File: config.mk
export PLATFORM = ihp-sg13g2
export DESIGN_NAME = ram_lane_scheduler_flat
export DESIGN_NICKNAME = d
export VERILOG_FILES = /design/src/rtl/ram_lane_scheduler_if.sv /design/src/rtl/ram_lane_scheduler.sv /design/src/flat_wrapper.sv
export SDC_FILE = /design/constraint.sdc
export NUM_CORES = 1
export LEC_CHECK = 0
export ABC_AREA = 1
export BUFFER_PORTS_ARGS = -buffer_cell sg13g2_buf_2
export CAP_MARGIN = 10
export CORE_AREA = 18 18 320 233
export CTS_CLUSTER_DIAMETER = 100
export DETAILED_ROUTE_END_ITERATION = 6
export DIE_AREA = 0 0 338 251
export PLACE_DENSITY = 0.47
export SLEW_MARGIN = 40
export SYNTH_ARGS = -nofsm -noshare
export SYNTH_HDL_FRONTEND = slang
export SYNTH_SLANG_ARGS = --single-unit
File: constraint.sdc
create_clock -name clk -period 2.1 [get_ports clk]
set_clock_uncertainty 0.2 [all_clocks]
set_input_delay 0.21 -clock clk [delete_from_list [all_inputs] [get_ports clk]]
set_output_delay 0.21 -clock clk [all_outputs]
set_load 0.1 [all_outputs]
File: src/rtl/ram_lane_scheduler_if.sv
// ram_lane_scheduler_if: bundle of the three requester lanes and the shared 3-lane RAM port
// Lane side: lane_req/lane_we/lane_addr/lane_wdata in, lane_rdata/lane_ack out (lane i at slice i).
// RAM side: mem_read/mem_write/mem_address/mem_data_in out, mem_data_out in.
// slave = the scheduler, master = the requesters plus the RAM.
interface ram_lane_scheduler_if #(parameter int DATA_LEN = 16, parameter int ADDRESS_LEN = 8);
  logic [2:0] lane_req, lane_we, lane_ack;
  logic [3*ADDRESS_LEN-1:0] lane_addr, mem_address;
  logic [3*DATA_LEN-1:0] lane_wdata, lane_rdata, mem_data_in, mem_data_out;
  logic mem_read, mem_write;
  modport master (output lane_req, lane_we, lane_addr, lane_wdata, mem_data_out,
                  input lane_rdata, lane_ack, mem_read, mem_write, mem_address, mem_data_in);
  modport slave (input lane_req, lane_we, lane_addr, lane_wdata, mem_data_out,
                 output lane_rdata, lane_ack, mem_read, mem_write, mem_address, mem_data_in);
endinterface

File: src/rtl/ram_lane_scheduler.sv
// ram_lane_scheduler: batches read/write requests of three lanes into single shared-RAM cycles
// Ports: clk, reset (sync, active high), bus (ram_lane_scheduler_if.slave: lane handshake + RAM port).
// Optional RAM_SCHED_SERIALIZE_EN: same-address writes are split into successive write batches in lane order.
module ram_lane_scheduler #(parameter int DATA_LEN = 16, parameter int ADDRESS_LEN = 8) (
  input logic clk,
  input logic reset,
  ram_lane_scheduler_if.slave bus
);
  typedef enum logic [1:0] {IDLE, RD_ISSUE, RD_DONE, WR_ISSUE} state_t;
  state_t state_q, state_d;
  logic [2:0] pend_q, pend_d, we_q, we_d, grant_q, grant_d, ack_q, ack_d;
  logic [2:0][ADDRESS_LEN-1:0] addr_q, addr_d, mem_addr_q, mem_addr_d, lane_addr, addr_all;
  logic [2:0][DATA_LEN-1:0] wdata_q, wdata_d, rdata_q, rdata_d, mem_din_q, mem_din_d;
  logic [2:0][DATA_LEN-1:0] lane_wdata, mem_dout, wdata_all;
  logic last_wr_q, last_wr_d, force_wr_q, force_wr_d;
  logic mem_read_q, mem_read_d, mem_write_q, mem_write_d, pick_wr;
  logic [2:0] new_l, we_all, rd_l, wr_l, wr_g, gmask;
  logic [1:0] lo;
  assign lane_addr = bus.lane_addr;
  assign lane_wdata = bus.lane_wdata;
  assign mem_dout = bus.mem_data_out;
  assign bus.lane_rdata = rdata_q;
  assign bus.lane_ack = ack_q;
  assign bus.mem_read = mem_read_q;
  assign bus.mem_write = mem_write_q;
  assign bus.mem_address = mem_addr_q;
  assign bus.mem_data_in = mem_din_q;
  // last_wr: the next read/write tie goes to writes; it flips only on such ties.
  // force_wr: a write batch left colliding writes behind, so the next batch is writes again.
  always_comb begin
    new_l = bus.lane_req & ~pend_q & ~ack_q;
    for (int i = 0; i < 3; i++) begin
      we_all[i] = new_l[i] ? bus.lane_we[i] : we_q[i];
      addr_all[i] = new_l[i] ? lane_addr[i] : addr_q[i];
      wdata_all[i] = new_l[i] ? lane_wdata[i] : wdata_q[i];
    end
    rd_l = (pend_q | new_l) & ~we_all;
    wr_l = (pend_q | new_l) & we_all;
    wr_g = wr_l;
`ifdef RAM_SCHED_SERIALIZE_EN
    for (int i = 1; i < 3; i++)
      for (int j = 0; j < i; j++)
        if (wr_l[j] && addr_all[j] == addr_all[i]) wr_g[i] = 1'b0;
`endif
    pick_wr = |wr_l && (~|rd_l || last_wr_q || force_wr_q);
    gmask = pick_wr ? wr_g : rd_l;
    lo = gmask[0] ? 2'd0 : gmask[1] ? 2'd1 : 2'd2;
    state_d = state_q;
    pend_d = pend_q;
    we_d = we_q;
    addr_d = addr_q;
    wdata_d = wdata_q;
    grant_d = grant_q;
    last_wr_d = last_wr_q;
    force_wr_d = force_wr_q;
    mem_read_d = 1'b0;
    mem_write_d = 1'b0;
    mem_addr_d = mem_addr_q;
    mem_din_d = mem_din_q;
    ack_d = '0;
    rdata_d = rdata_q;
    case (state_q)
      IDLE: begin
        pend_d = pend_q | new_l;
        we_d = we_all;
        addr_d = addr_all;
        wdata_d = wdata_all;
        if (|(rd_l | wr_l)) begin
          state_d = pick_wr ? WR_ISSUE : RD_ISSUE;
          mem_write_d = pick_wr;
          mem_read_d = !pick_wr;
          grant_d = gmask;
          force_wr_d = pick_wr && |(wr_l & ~wr_g);
          last_wr_d = (|rd_l && |wr_l && !force_wr_q) ? !pick_wr : last_wr_q;
          // idle RAM lanes mirror the lowest granted lane so they cannot disturb memory
          for (int i = 0; i < 3; i++) begin
            mem_addr_d[i] = gmask[i] ? addr_all[i] : addr_all[lo];
            mem_din_d[i] = gmask[i] ? wdata_all[i] : wdata_all[lo];
          end
        end
      end
      RD_ISSUE: state_d = RD_DONE;
      RD_DONE: begin
        for (int i = 0; i < 3; i++)
          if (grant_q[i]) rdata_d[i] = mem_dout[i];
        ack_d = grant_q;
        pend_d = pend_q & ~grant_q;
        state_d = IDLE;
      end
      default: begin
        ack_d = grant_q;
        pend_d = pend_q & ~grant_q;
        state_d = IDLE;
      end
    endcase
  end
  always_ff @(posedge clk) begin
    if (reset) begin
      state_q <= IDLE;
      pend_q <= '0;
      we_q <= '0;
      addr_q <= '0;
      wdata_q <= '0;
      grant_q <= '0;
      last_wr_q <= 1'b0;
      force_wr_q <= 1'b0;
      mem_read_q <= 1'b0;
      mem_write_q <= 1'b0;
      mem_addr_q <= '0;
      mem_din_q <= '0;
      ack_q <= '0;
      rdata_q <= '0;
    end else begin
      state_q <= state_d;
      pend_q <= pend_d;
      we_q <= we_d;
      addr_q <= addr_d;
      wdata_q <= wdata_d;
      grant_q <= grant_d;
      last_wr_q <= last_wr_d;
      force_wr_q <= force_wr_d;
      mem_read_q <= mem_read_d;
      mem_write_q <= mem_write_d;
      mem_addr_q <= mem_addr_d;
      mem_din_q <= mem_din_d;
      ack_q <= ack_d;
      rdata_q <= rdata_d;
    end
  end
endmodule

File: src/flat_wrapper.sv
// flat-port wrapper written by rule: the top's interface ports become plain ports
module ram_lane_scheduler_flat 
#(parameter int DATA_LEN = 16, parameter int ADDRESS_LEN = 8)
  (clk, reset, bus_lane_req, bus_lane_we, bus_lane_addr, bus_lane_wdata, bus_mem_data_out, bus_lane_rdata, bus_lane_ack, bus_mem_read, bus_mem_write, bus_mem_address, bus_mem_data_in);
  ram_lane_scheduler_if #(.DATA_LEN(DATA_LEN), .ADDRESS_LEN(ADDRESS_LEN)) bus_i ();
  input logic clk;
  input logic reset;
  input wire logic [$bits(bus_i.lane_req)-1:0] bus_lane_req;
  input wire logic [$bits(bus_i.lane_we)-1:0] bus_lane_we;
  input wire logic [$bits(bus_i.lane_addr)-1:0] bus_lane_addr;
  input wire logic [$bits(bus_i.lane_wdata)-1:0] bus_lane_wdata;
  input wire logic [$bits(bus_i.mem_data_out)-1:0] bus_mem_data_out;
  output wire logic [$bits(bus_i.lane_rdata)-1:0] bus_lane_rdata;
  output wire logic [$bits(bus_i.lane_ack)-1:0] bus_lane_ack;
  output wire logic [$bits(bus_i.mem_read)-1:0] bus_mem_read;
  output wire logic [$bits(bus_i.mem_write)-1:0] bus_mem_write;
  output wire logic [$bits(bus_i.mem_address)-1:0] bus_mem_address;
  output wire logic [$bits(bus_i.mem_data_in)-1:0] bus_mem_data_in;
  assign bus_i.lane_req = bus_lane_req;
  assign bus_i.lane_we = bus_lane_we;
  assign bus_i.lane_addr = bus_lane_addr;
  assign bus_i.lane_wdata = bus_lane_wdata;
  assign bus_i.mem_data_out = bus_mem_data_out;
  assign bus_lane_rdata = bus_i.lane_rdata;
  assign bus_lane_ack = bus_i.lane_ack;
  assign bus_mem_read = bus_i.mem_read;
  assign bus_mem_write = bus_i.mem_write;
  assign bus_mem_address = bus_i.mem_address;
  assign bus_mem_data_in = bus_i.mem_data_in;
  ram_lane_scheduler #(.DATA_LEN(DATA_LEN), .ADDRESS_LEN(ADDRESS_LEN)) u_core (.clk(clk), .reset(reset), .bus(bus_i));
endmodule
==> summary.md, run 1 <==
| Metric | Value |
|---|---|
| Outcome | `completed` |
| Combinational Power Share | `0.343` |
| Fin crit period | `1.95 ns` |
| Vias in the first global route | `10900` |
| Fin cells | `1899` |
| Via density per instance | `5.38` |
| Dpl hpwl | `about 45000 µm` |
| Largest net degree at the start of global routing | `9` |
| Critical Path RT | `just over 2 ns` |
| Leak | `2490 nW` |
| Initial Util | `0.298` |
| Clock slew seen by the registers of the worst setup and hold paths | `0.03 ns` |
| Placed Cells | `~1800` |
| Sequential share of the synthesized area | `0.538` |
| Least-Margin Pin Slew | `0.437 ns` |
| Cells after synthesis | `1257` |
| Final RePlAce weighted congestion | `roughly 0.51` |
| Final setup violation count | `0` |
| P_int | `10.6 mW` |
| NumNets Final | `2026` |
| Num CTS Buffers | `32` |
| Synth Area per Inst | `~15 µm²` |
| Max-fanout violation count | `0` |
| Drt first pass iters | `4` |
| Max-slew violation count | `0` |
| CTS tree | `built` |
| Maxcap violations | `0` |
| DIE HEIGHT | `~250 µm` |
| Final hold violation count | `0` |
| Post-route DRC violation count | `0` |
| Worst Path Arrival | `between 1.5 and 2 ns` |
| RSZ-0062 raised after global routing | `true` |
| Fin crit share | `0.930` |
| # H-tree levels | `2` |
| CTS sink cnt | `209` |
| Cell Area, Synth | `19000 µm²` |
| Core box area | `63800 µm²` |
| Fmax | `between 500 and 600 MHz` |
| Distinct cells, synth | `23` |
| Leading cell type in the layout, fill and taps excluded | `buf_2` |
| Die extent in x | `338 µm` |
| I/O Pins | `253` |
| Pre-CTS setup slack | `about 0.016 ns` |
| Detail Route Antenna Nets | `0` |
| Clk pwr share | `0.222` |
| Share of layout cells above drive strength 1 | `0.179` |
| Relative slew slack | `0.826` |
| Worst Path Class, Setup | `reg -> reg` |
| WL per Instance | `approximately 30 µm` |
| P&R area growth vs syn | `37.5%` |
| Drt total wl | `55300 µm` |
| CTS root buffer | `buf_16` |
| Maximum VDD drop | `about 13 mV` |
| Tapcells | `0` |
| DR iter-0 viols | `roughly 370` |
| Insertion delay to the later sink of the worst-skew pair | `0.25 ns` |
| Setup ws final | `0.148 ns` |
| Most frequent cells in the layout | `buf_2, o21ai_1, dfrbpq_1, tiehi, a21oi_1` |
| Congestion Overflow GR | `0` |
| Yosys warning count | `1` |
| Antenna violations before repair | `0` |
| Crit end category | `flip-flop` |
| P per Cell Area | `622 nW/µm²` |
| Number of core rows | `56` |
| First-pass GRT wire length | `79900 µm` |
| Worst min path class | `in -> reg` |
| Switching portion of total power | `0.350` |
| Full die area | `~85000 µm²` |
| N_diodes | `0` |
| Via count | `10200` |
| Seq pwr share | `0.435` |
| Worst-path fanout max | `6` |
| GRT Total Usage | `0.0829` |
| P_sw | `~5.7 mW` |
| #FFs+latches synth | `roughly 210` |
| Type of origin of the critical path | `flip-flop` |
| Maximum clock path buffer count | `3` |
| Buffers on Ports | `252` |
==> cell usage after synthesis <==
cell / count / area, µm²
nor2_2: 1 / 10.9
a221oi_1: 1 / 14.5
inv_2: 1 / 7.26
tiehi: 1 / 7.26
inv_4: 1 / 10.9
a21oi_2: 1 / 14.5
nor3_1: 25 / 227
nand2b_1: 96 / 871
buf_1: 79 / 573
a22oi_1: 25 / 271
nand2_2: 4 / 43.5
nand2_1: 86 / 624
and2_1: 1 / 9.07
nor3_2: 1 / 16.3
nor2_1: 59 / 428
a21oi_1: 204 / 1850
o21ai_1: 236 / 2140
nand3_1: 80 / 726
nand3b_1: 1 / 12.7
inv_1: 120 / 653
buf_2: 18 / 163
dfrbpq_1: 209 / 10200
buf_4: 7 / 102
==> power groups by stage <==
stage / clock network (mW) / registers [mW] / logic (mW)
floorplan: 0 / 8.74 / 2.09
global placement: 0 / 7.12 / 5.48
detailed placement: 0 / 7.13 / 5.51
CTS: 3.67 / 7.09 / 5.59
global route: 3.81 / 7.16 / 6.05
finish: 3.61 / 7.08 / 5.59
==> timing repair <==
action | in CTS | in global routing
hold buffers | 60 | 0
setup buffers | 0 | 5
hold endpoints to repair | 62 | 0
gates resized for setup | 0 | 11
setup endpoints to repair | 0 | 35
==> critical path, stage by stage (launching register included) <==
cell and delay, ns:
dfrbpq_1 0.19, nor2_1 0.10, nand3_1 0.12, nand2_1 0.08, nand2_1 0.09, nand3_1 0.10, buf_1 0.11, nand2_2 0.10
nand2_1 0.06, nand2_2 0.09, buf_2 0.12, buf_4 0.10, nand3_1 0.04, nand3_1 0.17, nor2_2 0.12, nor2_1 0.05
==> metrics by stage <==
stage	hold WS [ns]	util	cell area, µm²	power (mW)	setup TNS, ns
2_1_floorplan	0.0743	-	20500	10.8	0
3_3_place_gp	0.104	0.369	23600	12.6	0
3_5_place_dp	0.105	0.369	23600	12.6	0
4_1_cts	0.00118	0.409	26100	16.3	0
5_1_grt	0.00737	0.410	26200	17.0	-0.00486
6_report	0.0208	0.410	26200	16.3	0
==> layout make-up <==
| class | count | area, µm² |
|---|---|---|
| multi-input combinational | 821 | 7270 |
| tie | 209 | 1520 |
| clock inverter | 1 | 5.44 |
| fill | 4081 | 37700 |
| clock buffer | 34 | 1540 |
| sequential | 209 | 10200 |
| inverter | 122 | 671 |
| timing repair buffer | 503 | 4910 |
==> sequential cells by signal, indices dropped and copies added (netlist names), 2 cells and up <==
name / count
u_core.bus.mem_address: 24
u_core.bus.lane_rdata: 48
u_core.we_q: 3
u_core.grant_q: 3
u_core.pend_q: 3
u_core.wdata_q: 48
u_core.bus.mem_data_in: 48
u_core.addr_q: 24
u_core.state_q: 2
u_core.bus.lane_ack: 3
==> routing by layer <==
layer / GRT usage / routed length [µm]
Metal5: 0 / 57
Metal2: 0.176 / 26800
Metal4: 0 / 529
Metal3: 0.157 / 28000
==> final timing paths <==
| kind | endpoint | cells after the start | startpoint | slack, ns |
|---|---|---|---|---|
| max | u_core.bus.mem_address[4] | 15 | u_core.bus.lane_ack[1] | 0.15 |
| min | u_core.addr_q[17] | 3 | bus_lane_addr[17] | 0.02 |
| max reg2reg | u_core.bus.mem_address[4] | 15 | u_core.bus.lane_ack[1] | 0.15 |
| min reg2reg | u_core.pend_q[1] | 2 | u_core.pend_q[1] | 0.11 |
==> logic make-up after synthesis <==
group	count (synthesis)	share of synthesized area
AO/OA/AOI/OAI	467	0.226
buffers and inverters	226	0.0794
other	1	0.000382
flip-flops	209	0.538
AND/OR/NAND/NOR	354	0.156
(Power assumes the default switching activity.)
==> inputs of run 2 (changes only) <==
- CORE_AREA: 18 18 320 233 -> 18 18 280 205
- DIE_AREA: 0 0 338 251 -> 0 0 298 223
- PLACE_DENSITY: 0.47 -> 0.6
==> run 2 against run 1 <==
  * Cell area grew 2.1%
  * Sequential share of layout area shrank 0.80 points
  * Core utilization rose by 14 points
  * Non-clock buffer count up 32
  * Worst hold slack lost 0.0074 ns
  * Largest cell class unchanged
  * Largest power group unchanged
==> summary.md, run 2 (synthesis gave the netlist of run 1 again) <==
| Metric | Value |
|---|---|
| N_diodes | `0 (unchanged)` |
| Final setup violation count | `0 (unchanged)` |
| P&R area growth vs syn | `40.4% (was 37.5%)` |
| Least-Margin Pin Slew | `0.490 ns (was 0.437 ns)` |
| Tapcells | `0 (unchanged)` |
| Worst min path class | `in -> reg (unchanged)` |
| Combinational Power Share | `0.350 (was 0.343)` |
| RSZ-0062 raised after global routing | `true (unchanged)` |
| CTS sink cnt | `209 (unchanged)` |
| P_sw | `5.59 mW (was 5.69 mW)` |
| Seq pwr share | `0.439 (was 0.435)` |
| Clk pwr share | `0.211 (was 0.222)` |
| Dpl hpwl | `42100 µm (was 45500 µm)` |
| Crit end category | `flip-flop (unchanged)` |
| CTS tree | `built (unchanged)` |
| Final Total Pwr | `16.1 mW (was 16.3 mW)` |
| Leak | `1530 nW (was 2490 nW)` |
| Most frequent cells in the layout | `buf_2, o21ai_1, dfrbpq_1, tiehi, a21oi_1 (unchanged)` |
| Fin crit share | `0.959 (was 0.930)` |
| Final hold violation count | `0 (unchanged)` |
| Design area | `26700 µm² (was 26200 µm²)` |
| Relative slew slack | `0.804 (was 0.826)` |
| Setup ws final | `0.0869 ns (was 0.148 ns)` |
| I/O Pins | `253 (unchanged)` |
| Insertion delay to the later sink of the worst-skew pair | `0.31 ns (was 0.25 ns)` |
| Type of origin of the critical path | `input pin (was flip-flop)` |
| Largest net degree at the start of global routing | `9 (unchanged)` |
| Full die area | `66500 µm² (was 84800 µm²)` |
| Leading cell type in the layout, fill and taps excluded | `buf_2 (unchanged)` |
| Worst Path Class, Setup | `in -> reg (was reg -> reg)` |
| P per Cell Area | `601 nW/µm² (was 622 nW/µm²)` |
| Post-route DRC violation count | `0 (unchanged)` |
| Worst-path fanout max | `8 (was 6)` |
| DR iter-0 viols | `610 (was 368)` |
| DIE HEIGHT | `223 µm (was 251 µm)` |
| Drt first pass iters | `4 (unchanged)` |
| Maxcap violations | `0 (unchanged)` |
| Detail Route Antenna Nets | `0 (unchanged)` |
| Drt total wl | `52300 µm (was 55300 µm)` |
| Buffers on Ports | `252 (unchanged)` |
| Number of core rows | `49 (was 56)` |
| Worst Path Arrival | `1.99 ns (was 1.89 ns)` |
| Critical Path RT | `2.08 ns (was 2.04 ns)` |
| Num CTS Buffers | `32 (unchanged)` |
| Clock slew seen by the registers of the worst setup and hold paths | `0.03 ns (about the same)` |
| Core box area | `48500 µm² (was 63800 µm²)` |
| Max-fanout violation count | `0 (unchanged)` |
| CTS root buffer | `buf_8 (was buf_16)` |
| Maximum VDD drop | `12.3 mV (was 12.6 mV)` |
| Antenna violations before repair | `0 (unchanged)` |
| Via count | `10400 (was 10200)` |
| First-pass GRT wire length | `77600 µm (was 79900 µm)` |
| Die extent in x | `298 µm (was 338 µm)` |
| Switching portion of total power | `0.348 (was 0.350)` |
| Core Util, Final | `0.551 (was 0.410)` |
| WL per Instance | `27.1 µm (was 29.1 µm)` |
| NumNets Final | `2058 (was 2026)` |
| GRT Total Usage | `0.101 (was 0.0829)` |
| Fin crit period | `2.01 ns (was 1.95 ns)` |
| Placed inst area | `23600 µm² (about the same)` |
| Maximum clock path buffer count | `3 (unchanged)` |
| Congestion Overflow GR | `0 (unchanged)` |
| Outcome | `completed (unchanged)` |
| Final RePlAce weighted congestion | `0.527 (was 0.509)` |
| Fmax | `497 MHz (was 512 MHz)` |
| P_int | `10.5 mW (was 10.6 mW)` |
| Pre-CTS setup slack | `0.0473 ns (was 0.0159 ns)` |
| # H-tree levels | `2 (unchanged)` |
| Share of layout cells above drive strength 1 | `0.177 (was 0.179)` |
| Initial Util | `0.392 (was 0.298)` |
| Vias in the first global route | `10900 (about the same)` |
| Max-slew violation count | `0 (unchanged)` |
| Via density per instance | `5.41 (was 5.38)` |
==> run 2: cell types whose count changed in the layout (fill, tap and decap cells not counted) <==
cell and change:
dlygate4sd3_1 +41, a21oi_1 +1, nand2_1 -1, buf_8 +7, buf_16 -5, nand2_2 +1, buf_4 +3, buf_2 -3
a21oi_2 -1, buf_1 -11
==> run 2: worst paths after layout <==
kind	endpoint	depth (start not counted)	slack (ns)	from
worst min-delay path	u_core.wdata_q[21]	3	0.01	bus_lane_wdata[21]
worst max-delay path	u_core.bus.mem_data_in[45]	16	0.09	bus_lane_req[0]
worst min register to register	u_core.bus.lane_ack[2]	2	0.11	u_core.grant_q[2]
worst max register to register	u_core.bus.mem_data_in[45]	13	0.18	u_core.bus.lane_ack[1]
==> run 2: layout make-up <==
| class | instances | area [µm²] |
|---|---|---|
| clock inverters | 1 | 5.44 |
| inverters | 122 | 671 |
| repair buffers | 535 | 5560 |
| fillers | 2760 | 21800 |
| multi-input cells | 821 | 7270 |
| clock buffers | 34 | 1430 |
| flip-flops and latches | 209 | 10200 |
| tie cells | 209 | 1520 |
==> run 2: what timing repair did <==
| item | 4_1_cts | 5_1_grt |
|---|---|---|
| endpoints found under the hold margin | 103 | 0 |
| setup endpoints to repair | 0 | 40 |
| hold buffers | 101 | 0 |
| resized for setup | 0 | 8 |
| setup buffers | 0 | 2 |
==> run 2: worst max-delay path: stages <==
cell and delay, ns:
dlygate4sd3_1 0.35, buf_2 0.08, inv_2 0.04, nor3_2 0.12
nand2_2 0.07, nand3_1 0.07, nand3_1 0.17, nand2_2 0.08
nand2_2 0.08, a21oi_2 0.12, buf_2 0.13, buf_2 0.14
nand3_1 0.12, nand3_1 0.09, nand2_1 0.06, a21oi_1 0.06
==> run 2: metal layers <==
metal | vias to the layer above | routed length (µm) | track usage
Metal3 | 157 | 25400 | 0.179
Metal1 | 5541 | - | -
Metal2 | 4743 | 26000 | 0.232
Metal5 | - | 0 | 0
Metal4 | 0 | 874 | 0
==> run 2: power groups by stage <==
stage	Clock, mW	Sequential, mW	Combinational [mW]
2_1_floorplan	0	8.74	2.09
3_3_place_gp	0	7.09	5.40
3_5_place_dp	0	7.10	5.44
4_1_cts	3.42	7.06	5.58
5_1_grt	3.55	7.13	6.05
6_report	3.38	7.06	5.62
==> run 2: metrics by stage <==
step	TNS [ns]	hold slack, ns	std cells
after global routing	-0.0195	0.0112	1931
after detailed placement	0	0.105	1793
after global placement	0	0.103	1793
after floorplan	0	0.0743	1465
after CTS	0	0.00308	1929
final	0	0.0133	1931
==> inputs of run 3 (changes only) <==
- SLEW_MARGIN: 40 -> 20
- clock period: 2.1 -> 1.91 ns (I/O delays scaled with it)
==> run 3 against run 2 <==
  * The flow now finishes with violations (setup timing)
  * Sequential share of layout area is 1.3 points lower
  * Critical path depth is 1 higher
  * Largest power group unchanged
  * Cell count is 3.1% higher
  * Global-route usage is 0.20 points higher
  * Highest routed layer is now Metal5
  * Total power is 13% higher
  * Non-clock buffer count is 59 higher
  * Flip-flop and latch count stayed put
  * Combinational power is 19% higher
  * First-iteration DRC count is 24% lower
  * Clock-buffer cell count stayed put
  * Wire length is 3.8% higher
==> summary.md, run 3 (synthesis gave the netlist of run 1 again) <==
| Metric | Value |
|---|---|
| Worst path cell trace | `dlygate4sd3_1, buf_2, nand2_2, buf_1, nand2_2, nand2_2, nand3_1, buf_2, a21oi_2, nor2_2, buf_8, buf_8, buf_2, nand3_1, nand3_1, nor2_1, nor2_1 (was dlygate4sd3_1, buf_2, inv_2, nor3_2, nand2_2, nand3_1, nand3_1, nand2_2, nand2_2, a21oi_2, buf_2, buf_2, nand3_1, nand3_1, nand2_1, a21oi_1)` |
| Share of layout cells above drive strength 1 | `0.208 (was 0.177)` |
| GRT Total Usage | `0.103 (was 0.101)` |
| Placed Cells | `1821 (was 1793)` |
| Setup ws final | `-0.0181 ns (was 0.0869 ns)` |
| Critical path startpoint | `bus_lane_we[0] (was bus_lane_req[0])` |
| P_sw | `6.41 mW (was 5.59 mW)` |
| Core box area | `48500 µm² (unchanged)` |
| Max-fanout violation count | `0 (unchanged)` |
| Final setup violation count | `4 (was 0)` |
| WL per Instance | `27.3 µm (was 27.1 µm)` |
| Crit end category | `flip-flop (unchanged)` |
| Worst-path fanout max | `8 (unchanged)` |
| NumNets Final | `2117 (was 2058)` |
| N_diodes | `0 (unchanged)` |
| CTS root buffer | `buf_8 (unchanged)` |
| RSZ-0062 raised after global routing | `true (unchanged)` |
| Outcome | `finished with violations (was completed)` |
| Vias in the first global route | `11200 (was 10900)` |
| DR iter-0 viols | `465 (was 610)` |
| # H-tree levels | `2 (unchanged)` |
| Final hold violation count | `0 (unchanged)` |
| Final RePlAce weighted congestion | `0.518 (was 0.527)` |
| Failing checks | `setup timing` |
| Insertion delay to the later sink of the worst-skew pair | `0.31 ns (about the same)` |
| Dpl hpwl | `42500 µm (was 42100 µm)` |
| Die extent in x | `298 µm (unchanged)` |
| Critical Path RT | `1.90 ns (was 2.08 ns)` |
| Initial Util | `0.392 (unchanged)` |
| Design area | `27700 µm² (was 26700 µm²)` |
| Placed inst area | `23800 µm² (was 23600 µm²)` |
| CTS sink cnt | `209 (unchanged)` |
| Post-route DRC violation count | `0 (unchanged)` |
| Least-Margin Pin Slew | `0.449 ns (was 0.490 ns)` |
| Worst min path class | `in -> reg (unchanged)` |
| Critical Path Slowest Stage Cell | `dlygate4sd3_1 (unchanged)` |
| Full die area | `66500 µm² (unchanged)` |
| Largest net degree at the start of global routing | `9 (unchanged)` |
| P per Cell Area | `659 nW/µm² (was 601 nW/µm²)` |
| DIE HEIGHT | `223 µm (unchanged)` |
| Most frequent cells in the layout | `buf_2, o21ai_1, tiehi, dfrbpq_1, a21oi_1 (was buf_2, o21ai_1, dfrbpq_1, tiehi, a21oi_1)` |
| Relative slew slack | `0.821 (was 0.804)` |
| Fin crit period | `1.93 ns` |
| Leak | `1480 nW (was 1530 nW)` |
| Buffers on Ports | `252 (unchanged)` |
| Clock slew seen by the registers of the worst setup and hold paths | `0.03 ns (about the same)` |
| I/O Pins | `253 (unchanged)` |
| R2R Path Start | `u_core.pend_q[2] (was u_core.bus.lane_ack[1])` |
| HP Start | `bus_lane_addr[7] (was bus_lane_wdata[21])` |
| Metal3 WL | `26700 µm (was 25400 µm)` |
| Leading cell type in the layout, fill and taps excluded | `buf_2 (unchanged)` |
| Clk pwr share | `0.205 (was 0.211)` |
| Maxcap violations | `0 (unchanged)` |
| Fmax | `519 MHz` |
| P&R area growth vs syn | `45.5% (was 40.4%)` |
| Drt total wl | `54300 µm (was 52300 µm)` |
| Via count | `10800 (was 10400)` |
| Maximum VDD drop | `17.2 mV (was 12.3 mV)` |
| Antenna violations before repair | `0 (unchanged)` |
| Setup TNS | `-0.0570 ns (was 0 ns)` |
| Type of origin of the critical path | `input pin (unchanged)` |
| Drt first pass iters | `5 (was 4)` |
| Metal4 wire len | `758 µm (was 874 µm)` |
| Maximum clock path buffer count | `3 (unchanged)` |
| Max-slew violation count | `0 (unchanged)` |
| P_int | `11.8 mW (was 10.5 mW)` |
| Fin crit share | `1.01` |
| Switching portion of total power | `0.352 (was 0.348)` |
| Combinational Power Share | `0.368 (was 0.350)` |
| CTS tree | `built (unchanged)` |
| Congestion Overflow GR | `0 (unchanged)` |
| Wl on Metal2 | `26800 µm (was 26000 µm)` |
| First-pass GRT wire length | `79700 µm (was 77600 µm)` |
| Via density per instance | `5.41 (about the same)` |
| Seq pwr share | `0.427 (was 0.439)` |
| CP peak stage delay | `0.37 ns (was 0.35 ns)` |
| Num CTS Buffers | `32 (unchanged)` |
| Detail Route Antenna Nets | `0 (unchanged)` |
| Final Total Pwr | `18.2 mW (was 16.1 mW)` |
| Fin cells | `1990 (was 1931)` |
| Worst Path Arrival | `1.91 ns (was 1.99 ns)` |
| Tapcells | `0 (unchanged)` |
| Worst Path Class, Setup | `in -> reg (unchanged)` |
| Number of core rows | `49 (unchanged)` |
-- run 3: cell types whose count changed in the layout (fill, tap and decap cells not counted), sizes merged --
cell | previous run | this run
dlygate4sd3 | 101 | 106
buf | 468 | 522
-- run 3: cell type report --
type                       instances  area (µm²)
inverter                         122         699
tie                              209        1520
fill                            2704       20800
multi-input combinational        821        7500
clock inverter                     1        5.44
clock buffer                      34        1430
timing repair buffer             594        6260
sequential                       209       10200
-- run 3: metal layers --
layer / up-vias / share of wire / GRT usage
Metal3: 144 / 0.49 / 0.188
Metal5: - / 0.00022 / 0
Metal2: 4964 / 0.49 / 0.227
Metal4: 2 / 0.014 / 0.00133
Metal1: 5659 / - / -
-- run 3: power by group through the flow --
| stage | Clock (mW) | Sequential [mW] | Combinational (mW) |
|---|---|---|---|
| after detailed placement | 0 | 7.82 | 6.12 |
| after global placement | 0 | 7.81 | 6.08 |
| after CTS | 3.76 | 7.78 | 6.29 |
| final | 3.73 | 7.78 | 6.71 |
| after floorplan | 0 | 9.61 | 2.30 |
| after global routing | 3.91 | 7.87 | 7.19 |
-- run 3: final timing paths --
| path | end | slack, ns | depth (start not counted) |
|---|---|---|---|
| max | u_core.bus.mem_data_in[2] | -0.02 | 17 |
| min | u_core.addr_q[7] | 0.02 | 4 |
| max reg2reg | u_core.bus.mem_data_in[34] | -0.01 | 14 |
| min reg2reg | u_core.bus.lane_ack[2] | 0.12 | 2 |
-- run 3: repair_timing --
item / in CTS / in global routing
setup buffers: 3 / 26
endpoints found under the hold margin: 108 / 0
hold buffers: 106 / 0
pin swaps: 2 / 43
setup endpoints to repair: 16 / 80
gates resized for setup: 5 / 85
-- run 3: critical path, delay by kind of cell --
kind / cells / cell delay [ns]
compound gates: 1 / 0.07
buf+inv: 7 / 0.96
simple gates: 9 / 0.69
-- run 3: per-stage QoR --
stage / utilization / hold slack, ns / setup slack [ns]
CTS: 0.558 / 0.000806 / -0.00473
floorplan: - / 0.0743 / 0.116
finish: 0.571 / 0.0150 / -0.0181
global route: 0.571 / 0.00544 / -0.141
detailed placement: 0.492 / 0.110 / -0.110
global placement: 0.492 / 0.0963 / -0.0662
